**config.mk**
```make
export PLATFORM = asap7
export DESIGN_NAME = pulse_scheduler
export DESIGN_NICKNAME = d
export VERILOG_FILES = /design/src/rtl/pulse_scheduler_pkg.sv /design/src/rtl/rr_pick.sv /design/src/rtl/pulse_scheduler.sv
export SDC_FILE = /design/constraint.sdc
export NUM_CORES = 1
export LEC_CHECK = 0
export ABC_AREA = 1
export BUFFER_PORTS_ARGS = -buffer_cell BUFx4_ASAP7_75t_R
export CAP_MARGIN = 5
export CORE_MARGIN = 1
export CORE_UTILIZATION = 40
export CORNER = TC
export DETAILED_ROUTE_END_ITERATION = 6
export MAX_ROUTING_LAYER = M5
export SYNTH_ARGS = -nofsm -noshare
export SYNTH_HDL_FRONTEND = slang
export SYNTH_SLANG_ARGS = --single-unit
```
**constraint.sdc**
```tcl
# times in ps, capacitances in fF
create_clock -name clk -period 630 [get_ports clk]
set_input_delay 94.5 -clock clk [delete_from_list [all_inputs] [get_ports clk]]
set_output_delay 94.5 -clock clk [all_outputs]
set_load 0.5 [all_outputs]
```
**src/rtl/pulse_scheduler_pkg.sv**
```systemverilog
// Shared types for pulse_scheduler.
//   ps_state_t : scheduler FSM encoding
//   GAP_W      : width of the enforced-idle-gap counter (MIN_GAP up to 255)
package pulse_scheduler_pkg;

  typedef enum logic [1:0] {
    IDLE  = 2'd0,
    OFFER = 2'd1,
    GAP   = 2'd2
  } ps_state_t;

  localparam int GAP_W = 8;

endpackage

```
**src/rtl/rr_pick.sv**
```systemverilog
// Combinational round-robin selector.
//   req  : request vector
//   last : index served most recently; search starts at last+1 and wraps
//   any  : at least one request present
//   sel  : chosen index (0 when any=0)
module rr_pick #(
  parameter int N = 4
) (
  input  logic [N-1:0]         req,
  input  logic [$clog2(N)-1:0] last,
  output logic                 any,
  output logic [$clog2(N)-1:0] sel
);

  localparam int IDW = $clog2(N);
  localparam int unsigned NU = N;

  logic [IDW-1:0] idx;

  always_comb begin
    any = 1'b0;
    sel = '0;
    idx = '0;
    for (int unsigned k = 1; k <= NU; k++) begin
      idx = IDW'((32'(last) + k) % NU);
      if (!any && req[idx]) begin
        any = 1'b1;
        sel = idx;
      end
    end
  end

endmodule

```
**src/rtl/pulse_scheduler.sv**
```systemverilog
// Rising-edge event collector and round-robin scheduler for a single consumer.
//   clk, rst          : clock, synchronous active-high reset
//   din[N]            : synchronous level inputs; 0->1 is an event
//   ev_valid, ev_id   : registered offer of one pending source
//   ev_ready          : consumer accept; handshake = ev_valid & ev_ready
//   pending[N]        : per-source pending flags
//   overrun, ovr_id   : one-cycle pulse and lowest index of a dropped event
module pulse_scheduler
  import pulse_scheduler_pkg::*;
#(
  parameter int N       = 4,
  parameter int MIN_GAP = 0
) (
  input  logic                 clk,
  input  logic                 rst,
  input  logic [N-1:0]         din,
  output logic                 ev_valid,
  output logic [$clog2(N)-1:0] ev_id,
  input  logic                 ev_ready,
  output logic [N-1:0]         pending,
  output logic                 overrun,
  output logic [$clog2(N)-1:0] ovr_id
);

  localparam int IDW = $clog2(N);
  localparam int unsigned NU = N;
  localparam logic [GAP_W-1:0] GAP_LOAD =
    (MIN_GAP > 0) ? GAP_W'(MIN_GAP - 1) : '0;

  logic [N-1:0]     q1, q2, rise, clr, lost;
  logic             handshake;
  logic             any;
  logic [IDW-1:0]   sel;
  logic [IDW-1:0]   ovr_id_n;

  ps_state_t        state, state_n;
  logic [IDW-1:0]   ev_id_n, last, last_n;
  logic [GAP_W-1:0] gap_cnt, gap_n;

  assign rise      = q1 & ~q2;
  assign handshake = ev_valid & ev_ready;

  // A rise on a source being cleared this cycle re-arms it instead of being lost.
  always_comb begin
    clr = '0;
    if (handshake) clr[ev_id] = 1'b1;
  end

  assign lost = rise & pending & ~clr;

  always_comb begin
    ovr_id_n = '0;
    for (int unsigned i = NU; i > 0; i--) begin
      if (lost[IDW'(i - 1)]) ovr_id_n = IDW'(i - 1);
    end
  end

  rr_pick #(.N(N)) u_pick (
    .req  (pending),
    .last (last),
    .any  (any),
    .sel  (sel)
  );

  always_comb begin
    state_n = state;
    ev_id_n = ev_id;
    last_n  = last;
    gap_n   = gap_cnt;
    case (state)
      IDLE: begin
        if (any) begin
          ev_id_n = sel;
          state_n = OFFER;
        end
      end
      OFFER: begin
        if (handshake) begin
          last_n = ev_id;
          if (MIN_GAP > 0) begin
            state_n = GAP;
            gap_n   = GAP_LOAD;
          end else begin
            state_n = IDLE;
          end
        end
      end
      GAP: begin
        if (gap_cnt == '0) state_n = IDLE;
        else               gap_n   = gap_cnt - GAP_W'(1);
      end
      default: state_n = IDLE;
    endcase
  end

  always_ff @(posedge clk) begin
    if (rst) begin
      state    <= IDLE;
      ev_valid <= 1'b0;
      ev_id    <= '0;
      last     <= IDW'(N - 1);
      gap_cnt  <= '0;
    end else begin
      state    <= state_n;
      ev_valid <= (state_n == OFFER);
      ev_id    <= ev_id_n;
      last     <= last_n;
      gap_cnt  <= gap_n;
    end
  end

  always_ff @(posedge clk) begin
    if (rst) begin
      q1      <= '0;
      q2      <= '0;
      pending <= '0;
      overrun <= 1'b0;
      ovr_id  <= '0;
    end else begin
      q1      <= din;
      q2      <= q1;
      pending <= (pending & ~clr) | rise;
      overrun <= |lost;
      ovr_id  <= ovr_id_n;
    end
  end

endmodule

```
==> impl_metrics.ini, run 1 <==
[run_status]
status = finished, final reports clean

[route]
drt.antenna.violating_nets = 0
drcViolationCount = 0
drt_iter0_drc = 4
via_per_inst = 5.32
wl_um = 339
dr.pass1.iters = 3
wire_per_inst_um = 1.31
num_vias = 1378

[finish]
stdcell_count = 259
multiInputGateArea_um2 = 12.1
seqCellArea_um2 = 8.46
fill_cells = 308
diodes = 0
drive_gt1_share_pct = 29.8
num-nets-final = 211
synthToLayoutAreaGrowth_pct = 16.6

[grt]
grt_max_degree = 21
grt_pass1_wl_um = 608
grt.total_usage_pct = 6.91
gr-total-overflow = 0
top_usage_layer = M3
m4_usage_pct = 2.07
m2_usage_pct = 10.2
grt_pass1_vias = 1459
grt_util_m3_pct = 11.2

[critical_path]
worstPathArrival_ps = 341
r2r_start = gap_cnt[0]
critPathMaxFanout = 11
cp_top_family = simple AND/OR/NAND/NOR gates
cp.required_ps = 676
worstSetupEndpointType = register
cpPeakStageDelay_ps = 74
worstSetupPathType = register to register
crit_start = gap_cnt[0]
worstPathCellList = NAND2x2 > NOR2x2 > NAND3x2 > NOR2x2 > AOI21x1 > INVx2 > NAND2x1 > AOI21x1
start_kind = register
cp_slowest_cell = DFFHQNx1
cp_num_buf_inv = 1

[synthesis]
yosysWarnings = 1
synth-seq-cells = 29
syn_inst = 185
synth.most_common_cell = DFFHQNx1
synthFlopType = DFFHQNx1
synth.avg_cell_area_um2 = 0.122
synthArstFlopShare_pct = 0
yosysTopAreaCellShare_pct = 37.4
synth_compound_area_share_pct = 20.6
ys_types = 26
yosysSeqAreaShare_pct = 37.4
synth_simple_gate_area_share_pct = 30.3
synth_fa_ha_area_share_pct = 0
synth_area_leaders = DFFHQNx1 37%, NAND2x1 9.3%, AOI21x1 8.8%, NOR2x1 8.1%, INVx1 5.2%
yosysTopAreaCell = DFFHQNx1
synth_comb_area_leader = simple AND/OR/NAND/NOR gates
synth_nets = 192
synthXorXnorAreaFrac_pct = 2.84
synth_common_cells = 29 x DFFHQNx1, 27 x INVx1, 24 x NAND2x1
netlist_area_um2 = 22.6

[power]
power_density_mw_per_mm2 = 5220
p_seq_share_pct = 44.7
p_clk_share_pct = 34.8
vdd_ir_drop_max_mv = 0.964
p_sw_uw = 39.8
combPwrFrac_pct = 20.5
p_leak_uw = 0.0237
switching_share_pct = 28.9
p_int_uw = 97.9

[clock_tree]
cts_resized = 0
cts_tree = done
htreeDepth = 2
cts.sinks = 29
clk_latency_ps = 51
cts_made_buffers = 5
hold_buffers = 0
clkTransAtPathRegs_ps = 32
clockRootBuffer = BUFx2
cts_setup_buffers = 0
clock_path_buffers = 2

[floorplanning]
coreArea_um2 = 54.3
die_w_um = 9.52
die_y_um = 9.52
rows = 27
io_pins = 17
start_util_pct = 41.6
die_area_um2 = 90.6

[timing]
tightest_slew_ps = 112
hold_viol = 0
fmax_ghz = 3.39
layout_worst_path_cycle_share_pct = 46.8
period_needed_ps = 295
setup_viol = 0
rsz0062_at_grt = false
drv_slew = 0
fin_setup_tns_ps = 0
clock_skew_ps = 5.14
relSlewSlack_pct = 64.9

[hold_path]
min_path_type = register to register
hp-start = q1[2]

[flow_run]
maxCapViolations = 0

[placed_design]
place_inst = 251
placement.io_buffers = 16
place.gp.congestion = 0.590
dp_hpwl_um = 273
==> worst register-to-register path: stages (launching register included) <==
cell and delay (ps):
DFFHQNx1 74, NAND2x2 26, NOR2x2 23, NAND3x2 22, NOR2x2 17, AOI21x1 56
INVx2 37, NAND2x1 22, AOI21x1 12
==> registers in the layout (all words and copies together) (netlist names) <==
| register | cells |
|---|---|
| last | 2 |
| state | 2 |
| overrun | 1 |
| ovr_id | 2 |
| ev_id | 2 |
| gap_cnt | 8 |
| q1 | 4 |
| pending | 4 |
| q2 | 4 |
==> layer usage <==
metal | wire [um] | vias up | part of all wire [%]
M1 | - | 610 | -
M6 | 0 | 0 | 0
M3 | 174 | 32 | 51
M7 | 0 | - | 0
M4 | 16 | 15 | 4.7
M5 | 14 | 0 | 4.1
M2 | 134 | 721 | 40
==> final timing paths <==
| kind | to | slack [ps] | depth (start not counted) |
|---|---|---|---|
| max | gap_cnt[5] | 335 | 8 |
| min | q2[2] | 50 | 1 |
| max reg2reg | gap_cnt[5] | 335 | 8 |
| min reg2reg | q2[2] | 50 | 1 |
==> stage by stage <==
step / power [uW] / cell area [um2] / utilization [%] / setup WS, ps / hold slack (ps)
final: 138 / 26.4 / 48.6 / 335 / 50.1
after global routing: 142 / 26.4 / 48.6 / 319 / 52.8
after CTS: 139 / 26.4 / 48.6 / 334 / 49.9
after detailed placement: 92.2 / 25.4 / 46.7 / 341 / 50.5
after global placement: 92.0 / 25.4 / 46.7 / 349 / 50.2
after floorplan: 86.4 / 22.6 / - / 389 / 49.4
==> placed cells by master (no fill, tap or decap), types with 2 or more instances in the layout <==
| master | synthesis | routed |
|---|---|---|
| AND2x2 | 10 | 10 |
| BUFx2 | 2 | 5 |
| NOR2x1 | 21 | 21 |
| NOR2x2 | 2 | 2 |
| OR2x2 | 5 | 5 |
| NAND2x1 | 24 | 24 |
| INVx2 | 4 | 4 |
| BUFx4 | 0 | 16 |
| AND3x1 | 4 | 4 |
| OR3x1 | 3 | 3 |
| OAI21x1 | 9 | 9 |
| AOI21x1 | 17 | 17 |
| AO21x1 | 7 | 7 |
| DFFHQNx1 | 29 | 29 |
| XOR2x2 | 3 | 3 |
| INVx1 | 27 | 27 |
| INVx3 | 1 | 2 |
| OA21x2 | 7 | 7 |
==> power by group through the flow <==
stage	Sequential [uW]	Clock [uW]	Combinational, uW
2_1_floorplan	62.9	0	23.5
3_3_place_gp	63.9	0	28.1
3_5_place_dp	63.9	0	28.3
4_1_cts	61.6	48.7	28.4
5_1_grt	61.8	50.5	29.7
6_report	61.6	47.9	28.2
==> cell type report <==
| cell class | count | share of cell area [%] |
|---|---|---|
| Clock inverter | 1 | 0.276 |
| Timing Repair Buffer | 16 | 6.19 |
| Multi-Input combinational cell | 119 | 46.0 |
| Clock buffer | 7 | 3.48 |
| Sequential cell | 29 | 32.1 |
| Inverter | 33 | 5.97 |
| Tap cell | 54 | 5.97 |
==> cells by family (layout without fill, tap and decap cells) <==
| kind of cell | after synthesis | in the layout |
|---|---|---|
| xor gates and xnor gates | 4 | 4 |
| buffers and inverters | 37 | 57 |
| DFF | 29 | 29 |
| and+or+nand+nor | 73 | 73 |
| AOI/OAI and AO/OA | 42 | 42 |
(Power assumes the default switching activity.)
==> inputs of run 2 (changes only) <==
==> constraint.sdc (replaced) <==
# times in ps, capacitances in fF
create_clock -name clk -period 260 [get_ports clk]
set_input_delay 39 -clock clk [delete_from_list [all_inputs] [get_ports clk]]
set_output_delay 39 -clock clk [all_outputs]
set_load 0.5 [all_outputs]
==> impl_metrics.ini, run 2 (synthesized netlist as in run 1, its figures left out) <==
[run_status]
status = finished, final reports clean

[timing]
relSlewSlack_pct = 79.3
drv_slew = 0
tightest_slew_ps = 66.4
fin_hold_ws_ps = 13.5
fmax_ghz = 4.02
rsz0062_at_grt = true
fin_setup_tns_ps = 0
period_needed_ps = 249
layout_worst_path_cycle_share_pct = 95.7
setup_viol = 0
hold_viol = 0
clock_skew_ps = 5.09

[finish]
mostFrequentLayoutCells = 28 x DFFHQNx1, 27 x INVx1, 24 x NAND2x1, 21 x NOR2x1, 17 x AOI21x1
fill_cells = 283
largest_register_ff_count = 8
drive_gt1_share_pct = 31.9
seqCellArea_um2 = 8.47
multiInputGateArea_um2 = 12.1
synthToLayoutAreaGrowth_pct = 17.3
largest_register = gap_cnt
num-nets-final = 216
mostFrequentLayoutCell = DFFHQNx1
diodes = 0

[route]
num_vias = 1444
drt.antenna.violating_nets = 0
drcViolationCount = 0
drt_iter0_drc = 17
via_per_inst = 5.47
wl_um = 345
dr.pass1.iters = 4
wire_per_inst_um = 1.31

[critical_path]
rr_endpoint = gap_cnt[6]
start_kind = register
worstPathArrival_ps = 291
r2r_start = gap_cnt[1]
crit_start = gap_cnt[1]
worstSetupPathType = register to register
worstSetupEndpoint = gap_cnt[6]
worstSetupEndpointType = register
ff2ff_path_depth = 9
cp.required_ps = 302
critPathMaxFanout = 11
r2r_setup_slack_ps = 11

[hold_path]
worstHoldPathCells = 2
hp-start = din[3]
min_path_type = input port to register

[floorplanning]
coreArea_um2 = 54.3
io_pins = 17
die_area_um2 = 90.6
rows = 27
die_w_um = 9.52
start_util_pct = 41.6
die_y_um = 9.52

[power]
vdd_ir_drop_max_mv = 2.38
power_density_mw_per_mm2 = 11200
finalPower_uw = 296
p_leak_uw = 0.0243

[grt]
grt.total_usage_pct = 6.93
grt_max_degree = 21
grt_pass1_wl_um = 600
grt_pass1_vias = 1443
gr-total-overflow = 0

[clock_tree]
clkTransAtPathRegs_ps = 29
cts_made_buffers = 5
cts.sinks = 29
clk_latency_ps = 50
clockRootBuffer = BUFx2
clock_path_buffers = 2
htreeDepth = 2
cts_tree = done

[placed_design]
placement.io_buffers = 16
dp_hpwl_um = 277
place.gp.congestion = 0.682

[flow_run]
maxCapViolations = 0
-- run 2: cell types whose count changed in the layout (fill, tap and decap cells not counted) --
cell	delta
DFFHQNx1	-1
BUFx3	+4
BUFx6f	+1
BUFx24	-1
BUFx2	+1
DFFHQNx2	+1
-- run 2: worst max-delay path: stages (launching register included) --
cell and delay, ps:
DFFHQNx1 68, NAND2x2 21, NOR2x2 22, NAND3x2 22
NOR2x2 17, AOI21x1 16, BUFx6f 26, INVx2 19
NAND2x1 16, AOI21x1 10
-- run 2: layout make-up --
class | instances | share of cell area (%)
tap | 54 | 5.94
sequential | 29 | 31.9
clock buffer | 7 | 2.09
timing repair buffer | 21 | 8.03
multi-input combinational | 119 | 45.8
clock inverter | 1 | 0.275
inverter | 33 | 5.94
-- run 2: where the power goes --
| part | internal (uW) | switching (uW) |
|---|---|---|
| registers | 140 | 9.05 |
| logic | 32.1 | 37.7 |
| clock network | 31.8 | 44.9 |
-- run 2: worst min-delay path by stage --
stage                 end
floorplan           q1[0]
global placement    q2[2]
detailed placement  q2[2]
CTS                 q1[3]
global route        q1[3]
finish              q1[3]
-- run 2: through the flow --
step / setup WS, ps / instance area [um2] / utilization, % / cells
after floorplan: 19.2 / 22.6 / - / 185
after global placement: 5.31 / 25.7 / 47.3 / 254
after detailed placement: -1.88 / 25.7 / 47.3 / 254
after CTS: 8.61 / 26.3 / 48.5 / 262
after global routing: -0.313 / 26.5 / 48.8 / 264
final: 11.2 / 26.5 / 48.8 / 264
-- run 2: metal layers --
layer / global-route usage, % / wire [um]
M4: 2.43 / 24
M3: 10.9 / 172
M7: - / 0
M2: 10.3 / 135
M5: 2.26 / 13
M6: - / 0
-- run 2: timing repair --
| action | in CTS | in global routing |
|---|---|---|
| endpoints found under the setup margin | 1 | 2 |
| hold buffers | 0 | 0 |
| gates resized for setup | 1 | 0 |
| setup buffers | 0 | 2 |
==> inputs of run 3 (changes only) <==
--- a/config.mk
+++ b/config.mk
@@ -5,7 +5,6 @@
 export SDC_FILE = /design/constraint.sdc
 export NUM_CORES = 1
 export LEC_CHECK = 0
-export ABC_AREA = 1
 export BUFFER_PORTS_ARGS = -buffer_cell BUFx4_ASAP7_75t_R
 export CAP_MARGIN = 5
 export CORE_MARGIN = 1
@@ -13,6 +12,7 @@
 export CORNER = TC
 export DETAILED_ROUTE_END_ITERATION = 6
 export MAX_ROUTING_LAYER = M5
+export REMOVE_ABC_BUFFERS = 1
 export SYNTH_ARGS = -nofsm -noshare
 export SYNTH_HDL_FRONTEND = slang
 export SYNTH_SLANG_ARGS = --single-unit
==> impl_metrics.ini, run 3 <==
[synthesis]
synth_compound_area_share_pct = 18.6
netlist_area_um2 = 19.2
synth_simple_gate_area_share_pct = 29.1
synthXorXnorAreaFrac_pct = 1.82
yosysTopAreaCell = DFFHQNx1
syn_inst = 147
synthFlopType = DFFHQNx1
synth_fa_ha_area_share_pct = 0
synth.most_common_cell = DFFHQNx1
ys_types = 26
synth_comb_area_leader = simple AND/OR/NAND/NOR gates
yosysWarnings = 1
synth_common_cells = 29 x DFFHQNx1, 21 x INVx1
synth_area_leaders = DFFHQNx1 44%, AND4x1 5.3%, OA21x2 5.3%, INVx1 4.8%, AND2x2 4.5%
synth-seq-cells = 29
yosysTopAreaCellShare_pct = 44.0
yosysSeqAreaShare_pct = 44.0
synthArstFlopShare_pct = 0
synth.avg_cell_area_um2 = 0.131

[clock_tree]
cts_setup_buffers = 0
cts_made_buffers = 5
htreeDepth = 2
clock_path_buffers = 2
clkTransAtPathRegs_ps = 29
clk_latency_ps = 49
cts_resized = 0
clockRootBuffer = BUFx2
cts.sinks = 29
cts_tree = done
hold_buffers = 0

[finish]
num-nets-final = 180
largest_register = gap_cnt
final_area_um2 = 23.5
fill_cells = 267
drive_gt1_share_pct = 34.5
mostFrequentLayoutCell = DFFHQNx1
diodes = 0
synthToLayoutAreaGrowth_pct = 22.1
mostFrequentLayoutCells = 29 x DFFHQNx1, 21 x INVx1, 16 x BUFx4
final_util_pct = 50.7
largest_register_ff_count = 8

[timing]
layout_worst_path_cycle_share_pct = 89.6
drv_slew = 0
hold_viol = 0
setup_viol = 0
period_needed_ps = 233
tightest_slew_ps = 67.0
fin_setup_tns_ps = 0
rsz0062_at_grt = false
fmax_ghz = 4.29
relSlewSlack_pct = 79.1
clock_skew_ps = 4.71

[critical_path]
cp_slowest_cell = DFFHQNx1
worstPathCellList = INVx1 > BUFx4
cpPeakStageDelay_ps = 77
worstSetupEndpointType = primary output
worstSetupPathType = register to primary output
cp.required_ps = 221
critPathMaxFanout = 8
worstPathArrival_ps = 194
start_kind = register

[floorplanning]
die_area_um2 = 79.8
io_pins = 17
die_w_um = 8.93
coreArea_um2 = 46.3
die_y_um = 8.93
rows = 25
start_util_pct = 41.5

[placed_design]
dp_hpwl_um = 241
placement.io_buffers = 16
place_area_um2 = 22.7
place.gp.congestion = 0.561

[grt]
grt_max_degree = 13
grt_pass1_wl_um = 523
grt.total_usage_pct = 6.88
grt_pass1_vias = 1218
gr-total-overflow = 0

[route]
num_vias = 1294
dr.pass1.iters = 3
drt_iter0_drc = 4
wire_per_inst_um = 1.40
drt.antenna.violating_nets = 0
via_per_inst = 5.78
wl_um = 313
drcViolationCount = 0

[power]
vdd_ir_drop_max_mv = 2.49
finalPower_uw = 286
p_leak_uw = 0.0216
power_density_mw_per_mm2 = 12200

[flow_run]
maxCapViolations = 0

[hold_path]
min_path_type = input port to register

[run_status]
status = finished, final reports clean
## run 3: cell types whose count changed after synthesis, sizes merged, moves of 5 or more
| cell | previous run | this run |
|---|---|---|
| AOI21 | 17 | 5 |
| OAI21 | 9 | 4 |
| NAND2 | 25 | 7 |
| NOR2 | 23 | 10 |
| AND4 | 1 | 12 |
| OR4 | 0 | 5 |
| INV | 33 | 23 |
| OR2 | 5 | 0 |
## run 3: worst max-delay path: cells and delay by family (launching register included)
kind,cells,cell delay [ps]
buffers and inverters,2,68
DFF,1,77
## run 3: power breakdown
group / internal, uW / leakage (uW) / switching [uW]
sequential: 139 / 0.00646 / 7.53
clock: 49.5 / 0.000921 / 44.9
combinational: 24.3 / 0.0143 / 20.7
total: 213 / 0.0216 / 73.1
## run 3: cell type report
cell class	count	area, um2	area share (%)
Inverter	23	1.04	4.41
Sequential cell	29	8.46	36.0
Multi-Input combinational cell	92	9.52	40.5
Tap cell	50	1.46	6.21
Clock buffer	8	0.802	3.41
Timing Repair Buffer	22	2.22	9.44
## run 3: logic make-up after synthesis
kind of cell    count (synthesis)
buf+inv                        26
compound gates                 31
simple gates                   59
flops                          29
xor+xnor                        2
## run 3: per-stage QoR
stage,hold WS (ps),setup slack [ps],instances
after detailed placement,54.2,29.6,216
after floorplan,33.7,20.6,144
after CTS,9.76,26.5,224
after global routing,6.44,18.0,224
after global placement,53.7,32.8,216
final,11.4,27.0,224
## run 3: path summary, 6_finish.rpt
kind         startpoint    endpoint  slack, ps  cells past startpoint
min              din[3]       q1[3]         11                      2
max reg2reg  gap_cnt[1]  gap_cnt[6]         32                      5
max          pending[2]  pending[2]         27                      2
min reg2reg       q1[0]       q2[0]         54                      1
## run 3: metal layers
metal,wire length (um),vias to the layer above,GRT usage [%]
M2,139,679,11.4
M5,10,0,2.25
M7,0,-,-
M3,145,49,9.86
M4,18,15,2.41
M6,0,0,-
M1,-,551,-
